[src/rtl/dbg_cmd_frontend_if.sv]
// Debug bus between the host-side command front end (master) and core_dbg_module (slave).
interface dbg_intf;
    logic [7:0]  cmd;
    logic [31:0] addr;
    logic [31:0] data_dbg_dut;
    logic [31:0] data_dut_dbg;
    logic        dut_done;

    modport master (output cmd, addr, data_dbg_dut, input data_dut_dbg, dut_done);
    modport slave  (input cmd, addr, data_dbg_dut, output data_dut_dbg, dut_done);
endinterface

[src/rtl/dbg_cmd_frontend.sv]
// Byte-stream debug command front end: frames requests, drives dbg_intf, returns a response frame.
// Optional frame checksums are enabled by defining DBG_FRAME_CHK_EN.
module dbg_cmd_frontend #(
    parameter int unsigned TIMEOUT_CYCLES = 1024
) (
    input  logic       clk,
    input  logic       rstn_i,
    input  logic [7:0] rx_data_i,
    input  logic       rx_valid_i,
    output logic       rx_ready_o,
    output logic [7:0] tx_data_o,
    output logic       tx_valid_o,
    input  logic       tx_ready_i,
    dbg_intf.master    dbg_bus
);

`ifdef DBG_FRAME_CHK_EN
    localparam int unsigned REQ_LEN = 10;
    localparam int unsigned RSP_LEN = 6;
`else
    localparam int unsigned REQ_LEN = 9;
    localparam int unsigned RSP_LEN = 5;
`endif
    localparam int unsigned TO_W = (TIMEOUT_CYCLES > 1) ? $clog2(TIMEOUT_CYCLES + 1) : 1;

    typedef enum logic [2:0] {S_RX, S_CHECK, S_WAIT, S_RELEASE, S_TX} state_t;

    state_t          state_q, state_d;
    logic [3:0]      rx_cnt_q;
    logic [2:0]      tx_cnt_q, tx_cnt_d;
    logic [7:0]      cmd_sh;
    logic [31:0]     addr_sh, data_sh;
    logic [7:0]      cmd_q;
    logic [31:0]     addr_q, data_q;
    logic [7:0]      status_q, status_d;
    logic [31:0]     resp_q, resp_d;
    logic [TO_W-1:0] to_cnt_q;
    logic            rx_fire, tx_fire, rx_last, tx_last;
    logic            cmd_legal, chk_ok, timeout_hit, load_cmd, drop_cmd;

`ifdef DBG_FRAME_CHK_EN
    // Running XOR over every request byte including the checksum; a good frame folds to zero.
    logic [7:0] rx_xor_q;
    assign chk_ok = (rx_xor_q == 8'h00);
`else
    assign chk_ok = 1'b1;
`endif

    assign rx_ready_o  = (state_q == S_RX);
    assign rx_fire     = rx_valid_i & rx_ready_o;
    assign tx_fire     = tx_valid_o & tx_ready_i;
    assign rx_last     = (rx_cnt_q == 4'(REQ_LEN - 1));
    assign tx_last     = (tx_cnt_q == 3'(RSP_LEN - 1));
    assign cmd_legal   = (cmd_sh >= 8'h01) && (cmd_sh <= 8'h06);
    assign timeout_hit = (TIMEOUT_CYCLES != 0) && (to_cnt_q == TO_W'(TIMEOUT_CYCLES - 1));

    assign dbg_bus.cmd          = cmd_q;
    assign dbg_bus.addr         = addr_q;
    assign dbg_bus.data_dbg_dut = data_q;

    function automatic logic [7:0] rsp_byte(input logic [2:0] idx, input logic [7:0] st,
                                            input logic [31:0] w);
        case (idx)
            3'd0:    return st;
            3'd1:    return w[7:0];
            3'd2:    return w[15:8];
            3'd3:    return w[23:16];
            3'd4:    return w[31:24];
`ifdef DBG_FRAME_CHK_EN
            default: return st ^ w[7:0] ^ w[15:8] ^ w[23:16] ^ w[31:24];
`else
            default: return 8'h00;
`endif
        endcase
    endfunction

    // NOTE: every output of a combinational block gets a default first, otherwise a latch is inferred.
    always_comb begin
        state_d  = state_q;
        tx_cnt_d = tx_cnt_q;
        status_d = status_q;
        resp_d   = resp_q;
        load_cmd = 1'b0;
        drop_cmd = 1'b0;
        case (state_q)
            S_RX: if (rx_fire && rx_last) state_d = S_CHECK;
            S_CHECK: begin
                if (!chk_ok) begin
                    status_d = 8'hEC;
                    resp_d   = '0;
                    state_d  = S_TX;
                end else if (cmd_legal) begin
                    load_cmd = 1'b1;
                    state_d  = S_WAIT;
                end else begin
                    status_d = 8'hE1;
                    resp_d   = '0;
                    state_d  = S_TX;
                end
            end
            S_WAIT: begin
                // A done arriving on the timeout cycle still returns real data.
                if (dbg_bus.dut_done) begin
                    status_d = 8'hA5;
                    resp_d   = dbg_bus.data_dut_dbg;
                    drop_cmd = 1'b1;
                    state_d  = S_RELEASE;
                end else if (timeout_hit) begin
                    status_d = 8'hEE;
                    resp_d   = '0;
                    drop_cmd = 1'b1;
                    state_d  = S_RELEASE;
                end
            end
            S_RELEASE: if (!dbg_bus.dut_done) state_d = S_TX;
            S_TX: begin
                if (tx_fire) begin
                    if (tx_last) begin
                        tx_cnt_d = '0;
                        state_d  = S_RX;
                    end else begin
                        tx_cnt_d = tx_cnt_q + 3'd1;
                    end
                end
            end
            default: state_d = S_RX;
        endcase
    end

    // NOTE: sequential state uses non-blocking assignments so all registers update from pre-edge values.
    always_ff @(posedge clk or negedge rstn_i) begin
        if (!rstn_i) state_q <= S_RX;
        else         state_q <= state_d;
    end

    always_ff @(posedge clk or negedge rstn_i) begin
        if (!rstn_i) begin
            rx_cnt_q   <= '0;
            tx_cnt_q   <= '0;
            cmd_sh     <= '0;
            addr_sh    <= '0;
            data_sh    <= '0;
            cmd_q      <= '0;
            addr_q     <= '0;
            data_q     <= '0;
            status_q   <= '0;
            resp_q     <= '0;
            to_cnt_q   <= '0;
            tx_data_o  <= '0;
            tx_valid_o <= 1'b0;
`ifdef DBG_FRAME_CHK_EN
            rx_xor_q   <= '0;
`endif
        end else begin
            // Address and data bytes arrive LSB first, so shift each new byte in at the top.
            if (rx_fire) begin
                rx_cnt_q <= rx_last ? 4'd0 : rx_cnt_q + 4'd1;
                if (rx_cnt_q == 4'd0)      cmd_sh  <= rx_data_i;
                else if (rx_cnt_q <= 4'd4) addr_sh <= {rx_data_i, addr_sh[31:8]};
                else if (rx_cnt_q <= 4'd8) data_sh <= {rx_data_i, data_sh[31:8]};
`ifdef DBG_FRAME_CHK_EN
                rx_xor_q <= (rx_cnt_q == 4'd0) ? rx_data_i : (rx_xor_q ^ rx_data_i);
`endif
            end

            if (load_cmd) begin
                cmd_q    <= cmd_sh;
                addr_q   <= addr_sh;
                data_q   <= data_sh;
                to_cnt_q <= '0;
            end else begin
                if (drop_cmd) cmd_q <= '0;
                if (state_q == S_WAIT) to_cnt_q <= to_cnt_q + TO_W'(1);
            end

            status_q   <= status_d;
            resp_q     <= resp_d;
            tx_cnt_q   <= tx_cnt_d;
            tx_valid_o <= (state_d == S_TX);
            if (state_d == S_TX) tx_data_o <= rsp_byte(tx_cnt_d, status_d, resp_d);
        end
    end

endmodule

[src/flat_wrapper.sv]
// flat-port wrapper written by rule: the top's interface ports become plain ports
module dbg_cmd_frontend_flat 
#(
    parameter int unsigned TIMEOUT_CYCLES = 1024
)
  (clk, rstn_i, rx_data_i, rx_valid_i, rx_ready_o, tx_data_o, tx_valid_o, tx_ready_i, dbg_bus_cmd, dbg_bus_addr, dbg_bus_data_dbg_dut, dbg_bus_data_dut_dbg, dbg_bus_dut_done);
  dbg_intf dbg_bus_i ();
  input  logic clk;
  input  logic rstn_i;
  input  logic [7:0] rx_data_i;
  input  logic rx_valid_i;
  output logic rx_ready_o;
  output logic [7:0] tx_data_o;
  output logic tx_valid_o;
  input  logic tx_ready_i;
  output wire logic [$bits(dbg_bus_i.cmd)-1:0] dbg_bus_cmd;
  output wire logic [$bits(dbg_bus_i.addr)-1:0] dbg_bus_addr;
  output wire logic [$bits(dbg_bus_i.data_dbg_dut)-1:0] dbg_bus_data_dbg_dut;
  input wire logic [$bits(dbg_bus_i.data_dut_dbg)-1:0] dbg_bus_data_dut_dbg;
  input wire logic [$bits(dbg_bus_i.dut_done)-1:0] dbg_bus_dut_done;
  assign dbg_bus_cmd = dbg_bus_i.cmd;
  assign dbg_bus_addr = dbg_bus_i.addr;
  assign dbg_bus_data_dbg_dut = dbg_bus_i.data_dbg_dut;
  assign dbg_bus_i.data_dut_dbg = dbg_bus_data_dut_dbg;
  assign dbg_bus_i.dut_done = dbg_bus_dut_done;
  dbg_cmd_frontend #(.TIMEOUT_CYCLES(TIMEOUT_CYCLES)) u_core (.clk(clk), .rstn_i(rstn_i), .rx_data_i(rx_data_i), .rx_valid_i(rx_valid_i), .rx_ready_o(rx_ready_o), .tx_data_o(tx_data_o), .tx_valid_o(tx_valid_o), .tx_ready_i(tx_ready_i), .dbg_bus(dbg_bus_i));
endmodule
[config.mk]
export PLATFORM = ihp-sg13g2
export DESIGN_NAME = dbg_cmd_frontend_flat
export DESIGN_NICKNAME = d
export VERILOG_FILES = /design/src/rtl/dbg_cmd_frontend_if.sv /design/src/rtl/dbg_cmd_frontend.sv /design/src/flat_wrapper.sv
export SDC_FILE = /design/constraint.sdc
export NUM_CORES = 1
export LEC_CHECK = 0
export BUFFER_PORTS_ARGS = -buffer_cell sg13g2_buf_4
export CAP_MARGIN = 20
export CORE_UTILIZATION = 33
export CTS_BUF_LIST = sg13g2_buf_2
export DETAILED_ROUTE_END_ITERATION = 8
export GPL_TIMING_DRIVEN = 0
export PLACE_DENSITY = 0.62
export REMOVE_ABC_BUFFERS = 1
export SYNTH_ARGS = -nofsm -noshare
export SYNTH_HDL_FRONTEND = slang
export SYNTH_SLANG_ARGS = --single-unit
export TNS_END_PERCENT = 10
[constraint.sdc]
create_clock -name clk -period 1.8 [get_ports clk]
set_clock_uncertainty 0.2 [all_clocks]
set_input_delay 0.09 -clock clk [delete_from_list [all_inputs] [get_ports clk]]
set_output_delay 0.09 -clock clk [all_outputs]
set_load 0.02 [all_outputs]
# Yosys cells after proc, flatten, opt, wreduce, memory -nomap -nowiden
# Cells that the tools add are included.
[totals]
ff_bits = 214
input_bits = 45
output_inout_bits = 82
word_cells = 77
[classes]
add_sub_neg = 3
n_lt_le_gt_ge = 4
eq_ne = 12
mux = 30
bitwise_logic = 4
reduce_logical = 10
[op_table]
columns = ["cell", "count"]
rows = [
  ["$mux 32", 3],
  ["$pmux 32 s2", 1],
  ["$mux 8", 5],
  ["$pmux 8 s5", 1],
  ["$mux 3", 10],
  ["$mux 11", 2],
  ["$pmux 8 s2", 1],
  ["$pmux 3 s5", 1],
  ["$eq 3x2->1 const B", 4],
  ["$eq 3x3->1 const B", 4],
  ["$add 11x1->11 const B", 1],
  ["$eq 11x10->1 const B", 1],
  ["$ge 8x1->1 const B", 1],
  ["$le 8x3->1 const B", 1],
  ["$eq 3x1->1 const B", 2],
  ["$logic_not 3->1", 2],
  ["$mux 1", 5],
  ["$add 4x1->4 const B", 1],
  ["$eq 4x4->1 const B", 1],
  ["$le 4x3->1 const B", 1],
  ["$le 4x4->1 const B", 1],
  ["$logic_not 4->1", 1],
  ["$mux 4", 1],
  ["$reduce_and 4->1", 1],
  ["7 further kinds", 11],
]

# Logic depth before layout (Yosys ltp)
# Gate-level depths: netlist (run 1).
[depth]
ltp_word = 6
mapped_depth = 10
mapped_depth_nobuf = 7

# Least setup slack after synthesis (run 1)
# No wires, ideal clock.
[synth_timing]
path_kind = "reg2reg"
from = "register u_core.state_q[2]"
to = "register u_core.addr_sh[10]"
setup_time_ns = 0.118
arrival_time_ns = 1.314
required_time_ns = 1.482
path_slack_ns = 0.168
path_stages_with_launch = 9
path_buffers = 3
synth_period_minus_slack_ns = 1.632
path_cell_list = "dfrbpq_1 > buf_8 > nor3_1 > nand2_2 > nor2_1 > nand3b_1 > buf_2 > buf_4 > mux2_1"
[synth_via]
elab_chain_cells = 3
[synth_rtl]
columns = ["element", "line_no", "rtl"]
rows = [
  ["start, declared", "dbg_cmd_frontend.sv:28", "state_t state_q, state_d;"],
  ["start signal, assigned", "dbg_cmd_frontend.sv:133", "else state_q <= state_d;"],
  ["$logic_not 3->1", "dbg_cmd_frontend.sv:49", "assign rx_ready_o = (state_q == S_RX);"],
  ["via rx_ready_o", "flat_wrapper.sv:12", "output logic rx_ready_o;"],
  ["$and 1x1->1", "dbg_cmd_frontend.sv:50", "assign rx_fire = rx_valid_i & rx_ready_o;"],
  ["$reduce_and 3->1 (no line)", "--", ""],
  ["end signal, assigned", "dbg_cmd_frontend.sv:159", "else if (rx_cnt_q <= 4'd4) addr_sh <= {rx_data_i, addr_sh[31:8]};"],
  ["end, declared", "dbg_cmd_frontend.sv:32", "logic [31:0] addr_sh, data_sh;"],
]
# The timed path passes the listed nets, and every way through them passes these cells.
# A chain may end at the register's enable or synchronous reset.

# Worst setup path after layout (run 1)
[layout_timing]
from = "register u_core.cmd_sh[5]"
to = "register u_core.tx_data_o[7]"
[layout_via]
elab_chain_cells = 5
word_cells_on_any_way = 11
cone_classes = "order compare (2); eq/ne (1); mux (7); reduce/logical (1)"
[layout_rtl]
columns = ["element", "line_no", "rtl"]
rows = [
  ["start, declared", "dbg_cmd_frontend.sv:31", "logic [7:0] cmd_sh;"],
  ["start signal, assigned", "dbg_cmd_frontend.sv:158", "if (rx_cnt_q == 4'd0) cmd_sh <= rx_data_i;"],
  ["$ge 8x1->1 / $le 8x3->1 (equally long branches)", "dbg_cmd_frontend.sv:54", "assign cmd_legal = (cmd_sh >= 8'h01) && (cmd_sh <= 8'h06);"],
  ["$logic_and 1x1->1 *", "dbg_cmd_frontend.sv:54", ""],
  ["$mux 8 *", "dbg_cmd_frontend.sv:92", "end else if (cmd_legal) begin"],
  ["$pmux 8 s2 *", "dbg_cmd_frontend.sv:85", "case (state_q)"],
  ["via u_core.status_d[7]", "dbg_cmd_frontend.sv:35", "logic [7:0] status_q, status_d;"],
  ["$pmux 8 s5 *", "dbg_cmd_frontend.sv:63", "case (idx)"],
  ["end signal, assigned", "dbg_cmd_frontend.sv:180", "if (state_d == S_TX) tx_data_o <= rsp_byte(tx_cnt_d, status_d, resp_d);"],
  ["end, declared", "dbg_cmd_frontend.sv:11", "output logic [7:0] tx_data_o,"],
]
# The timed path passes the listed nets; every way through them passes the cells marked *.

==> results of run 1 <==
## cell usage after synthesis (13+ instances only)
cell,n,area share
a21oi_1,14,0.0079
a22oi_1,46,0.031
and2_1,13,0.0073
buf_1,28,0.013
buf_2,13,0.0073
dfrbpq_1,208,0.63
inv_1,53,0.018
mux2_1,144,0.16
nand2_1,20,0.0090
nand3_1,25,0.014
nor2_1,22,0.0099
o21ai_1,24,0.014
## path summary, 6_finish.rpt
path	from	endpoint	slack (ns)	depth (start not counted)
hold / removal	rstn_i	u_core.to_cnt_q[9]	0.03	3
setup / recovery	u_core.cmd_sh[5]	u_core.tx_data_o[7]	0.07	10
max in group asynchronous	rstn_i	u_core.data_sh[1]	0.50	6
setup reg to reg	u_core.cmd_sh[5]	u_core.tx_data_o[7]	0.07	10
hold reg to reg	u_core.status_q[4]	u_core.status_q[4]	0.08	1
min in group clk	dbg_bus_data_dut_dbg[27]	u_core.resp_q[27]	0.04	4
## per-stage QoR
step	hold slack, ns	cell area, sq um	power (mW)	TNS, ns	setup WS (ns)
after floorplan	-0.0130	15700	10.8	-92.25	-1.07
after global placement	0.0706	17400	11.8	-226.44	-2.26
after detailed placement	0.0671	18000	11.9	-32.62	-0.640
after CTS	0.000409	19900	13.9	0	0.00191
after global routing	0.00606	20600	14.7	-0.355	-0.0249
final	0.0313	20600	14.0	0	0.0696
## timing repair
item,CTS,global route
setup buffers,8,14
hold endpoints to repair,80,31
endpoints found under the setup margin,156,127
pin swaps,4,12
gates resized for setup,44,40
hold buffers,56,24
## cells by family after synthesis
logic type      count (synthesis)  share of synthesized area
other cells                     1                   0.000450
compound gates                105                     0.0700
simple gates                  133                     0.0748
buf+inv                       106                     0.0492
mux                           144                      0.162
xor+xnor                       13                     0.0117
flops                         208                      0.632
## flip-flops by register name (all words and copies together) (netlist names), 11 cells and up
name,flops
u_core.dbg_bus.addr,32
u_core.addr_sh,32
u_core.to_cnt_q,11
u_core.dbg_bus.data_dbg_dut,32
u_core.resp_q,32
u_core.data_sh,32
## area by class of cell
cell class	instances	area [sq um]	share of cell area
Inverter	53	296	0.0143
Clock inverter	34	203	0.00986
Sequential cell	208	10200	0.494
Multi-Input combinational cell	395	5210	0.253
Timing Repair Buffer	306	4090	0.198
Clock buffer	65	590	0.0286
Tie cell	5	36.3	0.00176
## routing by layer
layer	up-vias	routed length (microns)	GRT usage
Metal1	3308	-	-
Metal2	2880	16800	0.152
Metal3	92	14300	0.101
Metal4	0	559	0
Metal5	-	0	0
## power breakdown
| part | switching (mW) | internal (mW) | total, mW |
|---|---|---|---|
| Combinational | 1.35 | 1.81 | 3.16 |
| Clock | 1.20 | 0.771 | 1.97 |
| Sequential | 0.638 | 8.26 | 8.89 |
## worst reg2reg max path, stage by stage (launching register included)
cell and delay, ns:
dfrbpq_1 0.20, nor4_2 0.17, nand4_1 0.13, buf_2 0.11, buf_2 0.08, a221oi_1 0.20
buf_2 0.18, buf_8 0.11, nand2b_1 0.08, a21oi_1 0.08, a22oi_1 0.07
==> flow_summary.toml, run 1 <==
[clocking]
cts_tree = "done"
clk_pin_slew_ns = 0.06
cts_made_buffers = 59
insertion_delay_ns = 0.46
numClockSinks = 208
htreeDepth = 3
clockBufferDepth = 3
clock-root-buffer = "buf_2"

[finish]
synthToLayoutAreaGrowth_pct = 27.8
mostFrequentLayoutCell = "dfrbpq_1"
fin_nets = 1073
mostFrequentLayoutCells = "dfrbpq_1, mux2_1, buf_4"
finish.utilization = 0.426
antenna_cells = 0
layout-drive-gt1-share = 0.236
fin_cells = 1066
fillCellCount = 2803

[routing]
first_iter_violations = 335
first_pass_iters = 4
ant_nets = 0
viasPerCell = 5.89
drc = 0
num_vias = 6280
totalWireLength_mm = 31.6
wl_per_cell_microns = 29.7

[timing]
drv_fanout = 0
drv_slew = 0
finalHoldViolCount = 0
period_minus_slack_ns = 1.73
relSlewSlack = 0.861
rsz0062_at_grt = "true"
worst_slew_pin_slew_ns = 0.349
setup_viol_count_final = 0
max_freq_ghz = 0.578
timing.final.crit_share = 0.961

[global_routing]
grt_pass1_wl_mm = 47.6
grt_antenna_before_repair = 0
gr-total-overflow = 0
grt_usage = 0.0620
grt_pass1_vias = 6658
grt_max_degree = 9

[synth]
synth_area_sq_um = 16100
avgSynthCellArea_sq_um = 22.7
synth_flop_cell = "dfrbpq_1"
syn_inst = 710
ys_seq_area_frac = 0.632
ys_types = 33
yosys_warnings = 1
ys_ff_latch = 208

[setup_path]
criticalPathCategory = "flip-flop to flip-flop"
crit_family = "buffers and inverters"
cpMostUsedCell = "buf_2"
cp-start-kind = "flip-flop"
cp_max_fo = 6
arrival_ns = 1.84
end_kind = "flip-flop"
slowest_delay_ns = 0.20
required_ns = 1.91
crit_chain = "nor4_2 -> nand4_1 -> buf_2 -> buf_2 -> a221oi_1 -> buf_2 -> buf_8 -> nand2b_1 -> a21oi_1 -> a22oi_1"
critPathBufInv = 4
slowest_stage = "dfrbpq_1"

[place]
gp_congestion = 0.514
dpl.cell_count = 870
io_buffers = 121
dp_hpwl_mm = 22.6

[die]
pin_count = 127
coreArea_sq_um = 48400
die_x_microns = 256
fp.dieH_microns = 256
tap_cells = 0
floorplan.initialDensity = 0.333
rows = 58
die-area_sq_um = 65600

[run]
maxCapViolCount = 0

[status]
status = "complete, no violations"

[worst_hold_path]
min_path_type = "input port to asynchronous set/reset pin"

[power_and_ir_drop]
power_density_nw_per_um2 = 680
p_leak_nw = 1890
ir_drop_v = 0.0121
No activity file was read; power rests on OpenSTA's default activity.
==> inputs of run 2 (changes only) <==
- clock period: 1.8 -> 2.1 ns (I/O delays scaled with it)
==> flow_summary.toml, run 2 (same netlist as run 1, synthesis figures left out) <==
[status]
status = "complete, no violations"

[timing]
timing.final.crit_share = 0.930
max_freq_ghz = 0.512
finalHoldViolCount = 0
period_minus_slack_ns = 1.95
drv_fanout = 0
relSlewSlack = 0.826
setup_viol_count_final = 0
worst_slew_pin_slew_ns = 0.437
drv_slew = 0

[setup_path]
r2r_setup_slack_ns = 0.15
r2r-end = "u_core.tx_data_o[1]"
cp-start-kind = "flip-flop"
criticalPathCategory = "flip-flop to flip-flop"
cp_max_fo = 8
cp-startpoint = "u_core.tx_cnt_q[0]"
required_ns = 2.21
reg2reg_from = "u_core.tx_cnt_q[0]"
slowest_delay_ns = 0.23
slowest_stage = "dfrbpq_1"
arrival_ns = 2.07
cpMostUsedCell = "buf_2"
crit_chain = "buf_2 -> buf_2 -> buf_2 -> inv_2 -> nand4_1 -> a22oi_1 -> and2_2 -> buf_4 -> inv_1 -> nand3_1 -> nand3_1"
reg2reg_depth = 11
end_kind = "flip-flop"

[routing]
first_pass_iters = 4
ant_nets = 0
wl_per_cell_microns = 29.8
totalWireLength_mm = 31.0
num_vias = 6151
drc = 0
viasPerCell = 5.90
first_iter_violations = 314

[worst_hold_path]
min_path_type = "input port to flip-flop"
whs_path_depth = 4
worstHoldStart = "dbg_bus_data_dut_dbg[29]"
holdPathEnd = "u_core.resp_q[29]"

[place]
placed_cell_area_sq_um = 18000
dp_hpwl_mm = 22.6
io_buffers = 121
gp_congestion = 0.514

[power_and_ir_drop]
p_leak_nw = 1910
ir_drop_v = 0.00700
total_power_mw = 11.9
power_density_nw_per_um2 = 592

[die]
floorplan.initialDensity = 0.333
rows = 58
tap_cells = 0
fp.dieH_microns = 256
die_x_microns = 256
pin_count = 127
die-area_sq_um = 65600
coreArea_sq_um = 48400

[global_routing]
grt_max_degree = 9
grt_pass1_wl_mm = 47.0
grt_antenna_before_repair = 0
grt_usage = 0.0614
grt_pass1_vias = 6589
gr-total-overflow = 0

[finish]
mostFrequentLayoutCells = "dfrbpq_1, mux2_1, buf_4"
fin_nets = 1049
synthToLayoutAreaGrowth_pct = 24.3
antenna_cells = 0
mostFrequentLayoutCell = "dfrbpq_1"
layout-drive-gt1-share = 0.204
fin_area_sq_um = 20000

[run]
maxCapViolCount = 0

[clocking]
clk_pin_slew_ns = 0.06
htreeDepth = 3
insertion_delay_ns = 0.46
clock-root-buffer = "buf_2"
numClockSinks = 208
cts_made_buffers = 59
cts_tree = "done"
clockBufferDepth = 3
run 2: cell types whose count changed in the layout (fill, tap and decap cells not counted), moves of 2 or more:
cell and delta:
buf_1 +13, buf_2 -4, buf_4 -16, buf_8 -7, dlygate4sd3_1 -10, nor2b_1 +2
nor2b_2 -2, nor3_1 +2, nor3_2 -2, nor4_1 +2, nor4_2 -2
run 2: where the power goes:
part           internal, mW  switching [mW]
sequential             7.08           0.537
clock                 0.661            1.02
combinational          1.44            1.13
run 2: final cells by class:
type,instances,area [sq um]
Clock buffer,65,590
Sequential cell,208,10200
Fill cell,2853,28400
Inverter,53,290
Multi-Input combinational cell,395,5150
Tie cell,5,36.3
Clock inverter,34,203
Timing Repair Buffer,282,3590
run 2: repair_timing:
action | in CTS | in global routing
pin swaps | 2 | 2
setup buffers | 4 | 0
gates resized for setup | 4 | 12
setup endpoints to repair | 47 | 56
hold endpoints to repair | 74 | 26
hold buffers | 45 | 25
run 2: per-stage QoR:
step | utilization | setup TNS (ns) | hold slack, ns | setup WS, ns | instances
final | 0.414 | 0 | 0.0365 | 0.147 | 1042
after global routing | 0.414 | -0.00537 | -0.00720 | -0.00537 | 1042
after CTS | 0.405 | 0 | 0.00260 | 0.0272 | 1018
after detailed placement | 0.373 | -3.21 | 0.0671 | -0.340 | 870
after global placement | 0.360 | -156.27 | 0.0706 | -1.96 | 782
after floorplan | - | -46.43 | 0.00201 | -0.769 | 661
run 2: routing by layer:
layer   vias to the layer above  global-route usage  wire [microns]
Metal3                       79               0.101           14200
Metal2                     2813               0.149           16200
Metal4                        0                   0             646
Metal5                        -                   0               0
Metal1                     3259                   -               -
run 2: worst max-delay path by stage:
stage | to
finish | u_core.tx_data_o[1]
global route | u_core.tx_data_o[1]
CTS | u_core.tx_data_o[1]
detailed placement | u_core.tx_data_o[1]
global placement | u_core.tx_data_o[7]
floorplan | u_core.tx_data_o[5]
run 2: worst max-delay path, delay by kind of cell, from the launching register on:
family | cells | cell delay (ns)
DFF | 1 | 0.23
and+or+nand+nor | 4 | 0.53
AOI/OAI and AO/OA | 1 | 0.17
buffers and inverters | 6 | 0.67
==> inputs of run 3 (changes only) <==
- BUFFER_PORTS_ARGS: -buffer_cell sg13g2_buf_4 -> default
- CORE_MARGIN: default -> 17
- DONT_BUFFER_PORTS: default -> 1
- PLACE_DENSITY: 0.62 -> 0.59
==> flow_summary.toml, run 3 (same netlist as run 1, synthesis figures left out) <==
[status]
status = "finished, violations left"
failed_checks = "negative hold slack, max-fanout violations"

[setup_path]
cpMostUsedCell = "buf_2"
slowest_delay_ns = 0.27
crit_end = "u_core.addr_sh[0]"
path_depth = 8
reg2reg_from = "u_core.state_q[2]"
slowest_stage = "dfrbpq_1"
criticalPathCategory = "flip-flop to flip-flop"
crit_chain = "buf_2 -> nor3_2 -> nand2_2 -> nor2_1 -> nand3b_1 -> buf_2 -> buf_2 -> mux2_1"
r2r-end = "u_core.addr_sh[0]"
critPathBufInv = 3
cp-start-kind = "flip-flop"
arrival_ns = 2.04
r2r_setup_slack_ns = 0.15
cp_max_fo = 8
cp-startpoint = "u_core.state_q[2]"
end_kind = "flip-flop"
required_ns = 2.19
reg2reg_depth = 8
crit_family = "simple AND/OR/NAND/NOR gates"

[die]
rows = 57
coreArea_sq_um = 47500
die-area_sq_um = 65100
pin_count = 127
tap_cells = 0
fp.dieH_microns = 255
floorplan.initialDensity = 0.340
die_x_microns = 255

[global_routing]
grt_pass1_vias = 6098
grt_pass1_wl_mm = 45.7
gr-total-overflow = 0
grt_max_degree = 209
grt_antenna_before_repair = 0
grt_usage = 0.0598

[clocking]
clockBufferDepth = 3
cts_made_buffers = 60
numClockSinks = 208
clock-root-buffer = "buf_2"
htreeDepth = 3
clk_pin_slew_ns = 0.06
insertion_delay_ns = 0.45
cts_tree = "done"

[timing]
tns_ns = 0
relSlewSlack = 0.863
hold_ws_ns = -0.398
finalHoldViolCount = 152
period_minus_slack_ns = 1.95
worst_slew_pin_slew_ns = 0.344
drv_slew = 0
timing.final.crit_share = 0.927
max_freq_ghz = 0.514
setup_viol_count_final = 0
drv_fanout = 1
rsz0062_at_grt = "false"

[finish]
mostFrequentLayoutCell = "dfrbpq_1"
fin_area_sq_um = 18300
fin_cells = 893
antenna_cells = 0
layout-drive-gt1-share = 0.115
final-seq-area_sq_um = 10200
synthToLayoutAreaGrowth_pct = 13.5
mostFrequentLayoutCells = "dfrbpq_1, mux2_1, buf_2"
fin_nets = 906
multi_input_area_sq_um = 5160
fillCellCount = 2796

[power_and_ir_drop]
ir_drop_v = 0.00406
power_density_nw_per_um2 = 633
p_leak_nw = 1950

[place]
placed_cell_area_sq_um = 16000
gp_congestion = 0.506
io_buffers = 0
dpl.cell_count = 713
dp_hpwl_mm = 19.6

[routing]
wl_per_cell_microns = 33.4
totalWireLength_mm = 29.8
first_pass_iters = 4
viasPerCell = 6.35
num_vias = 5671
first_iter_violations = 351
drc = 0
ant_nets = 0

[run]
maxCapViolCount = 0

[worst_hold_path]
min_path_type = "input port to asynchronous set/reset pin"
-- run 3: changes by cell type in the layout (fill, tap and decap cells not counted), sizes merged --
cell / previous run / this run
dlygate4sd3: 70 / 80
buf: 277 / 123
inv: 87 / 82
-- run 3: area by class of cell --
class	instances	area share
Sequential cell	208	0.556
Tie cell	5	0.00198
Clock inverter	29	0.0102
Clock buffer	65	0.0322
Timing Repair Buffer	138	0.102
Multi-Input combinational cell	395	0.282
Inverter	53	0.0158
-- run 3: worst reg2reg max path: cells and delay by family (launching register included) --
kind	cells	stage delay (ns)
flip-flops	1	0.27
multiplexers	1	0.15
buffers and inverters	3	0.49
AND/OR/NAND/NOR	4	0.69
-- run 3: per-stage QoR --
stage,setup slack [ns],hold WS [ns],power (mW),util
2_1_floorplan,-0.769,0.00201,9.27,-
3_3_place_gp,-1.90,0.0251,9.83,0.330
3_5_place_dp,-0.420,0.0253,9.83,0.338
4_1_cts,0.000844,-0.268,11.6,0.381
5_1_grt,0.00397,-0.309,12.2,0.386
6_report,0.153,-0.398,11.6,0.386
-- run 3: power by group --
| group | total [mW] | switching (mW) | internal (mW) |
|---|---|---|---|
| logic | 2.14 | 0.909 | 1.23 |
| clock network | 1.69 | 1.03 | 0.661 |
| registers | 7.76 | 0.678 | 7.08 |
| total | 11.6 | 2.61 | 8.97 |
-- run 3: routing by layer --
metal / vias to the layer above / share of wire / global-route usage / routed length, microns
Metal1: 2962 / - / - / -
Metal2: 2626 / 0.52 / 0.145 / 15400
Metal3: 83 / 0.47 / 0.0988 / 13900
Metal4: 0 / 0.019 / 0 / 561
Metal5: - / 0 / 0 / 0
-- run 3: worst min path at each step --
| stage | start | end | depth (start not counted) |
|---|---|---|---|
| 4_1_cts | rstn_i | u_core.resp_q[17] | 0 |
| 2_1_floorplan | rstn_i | u_core.addr_sh[0] | 0 |
| 3_5_place_dp | dbg_bus_dut_done | u_core.status_q[3] | 1 |
| 3_3_place_gp | dbg_bus_dut_done | u_core.status_q[3] | 1 |
| 5_1_grt | rstn_i | u_core.data_sh[28] | 0 |
| 6_report | rstn_i | u_core.to_cnt_q[9] | 0 |
-- run 3: timing repair --
item,in CTS,in global routing
setup buffers,5,0
setup endpoints to repair,115,102
hold buffers,75,7
gates cloned,0,0
endpoints found under the hold margin,166,63
resized for setup,7,17
pin swaps,3,1
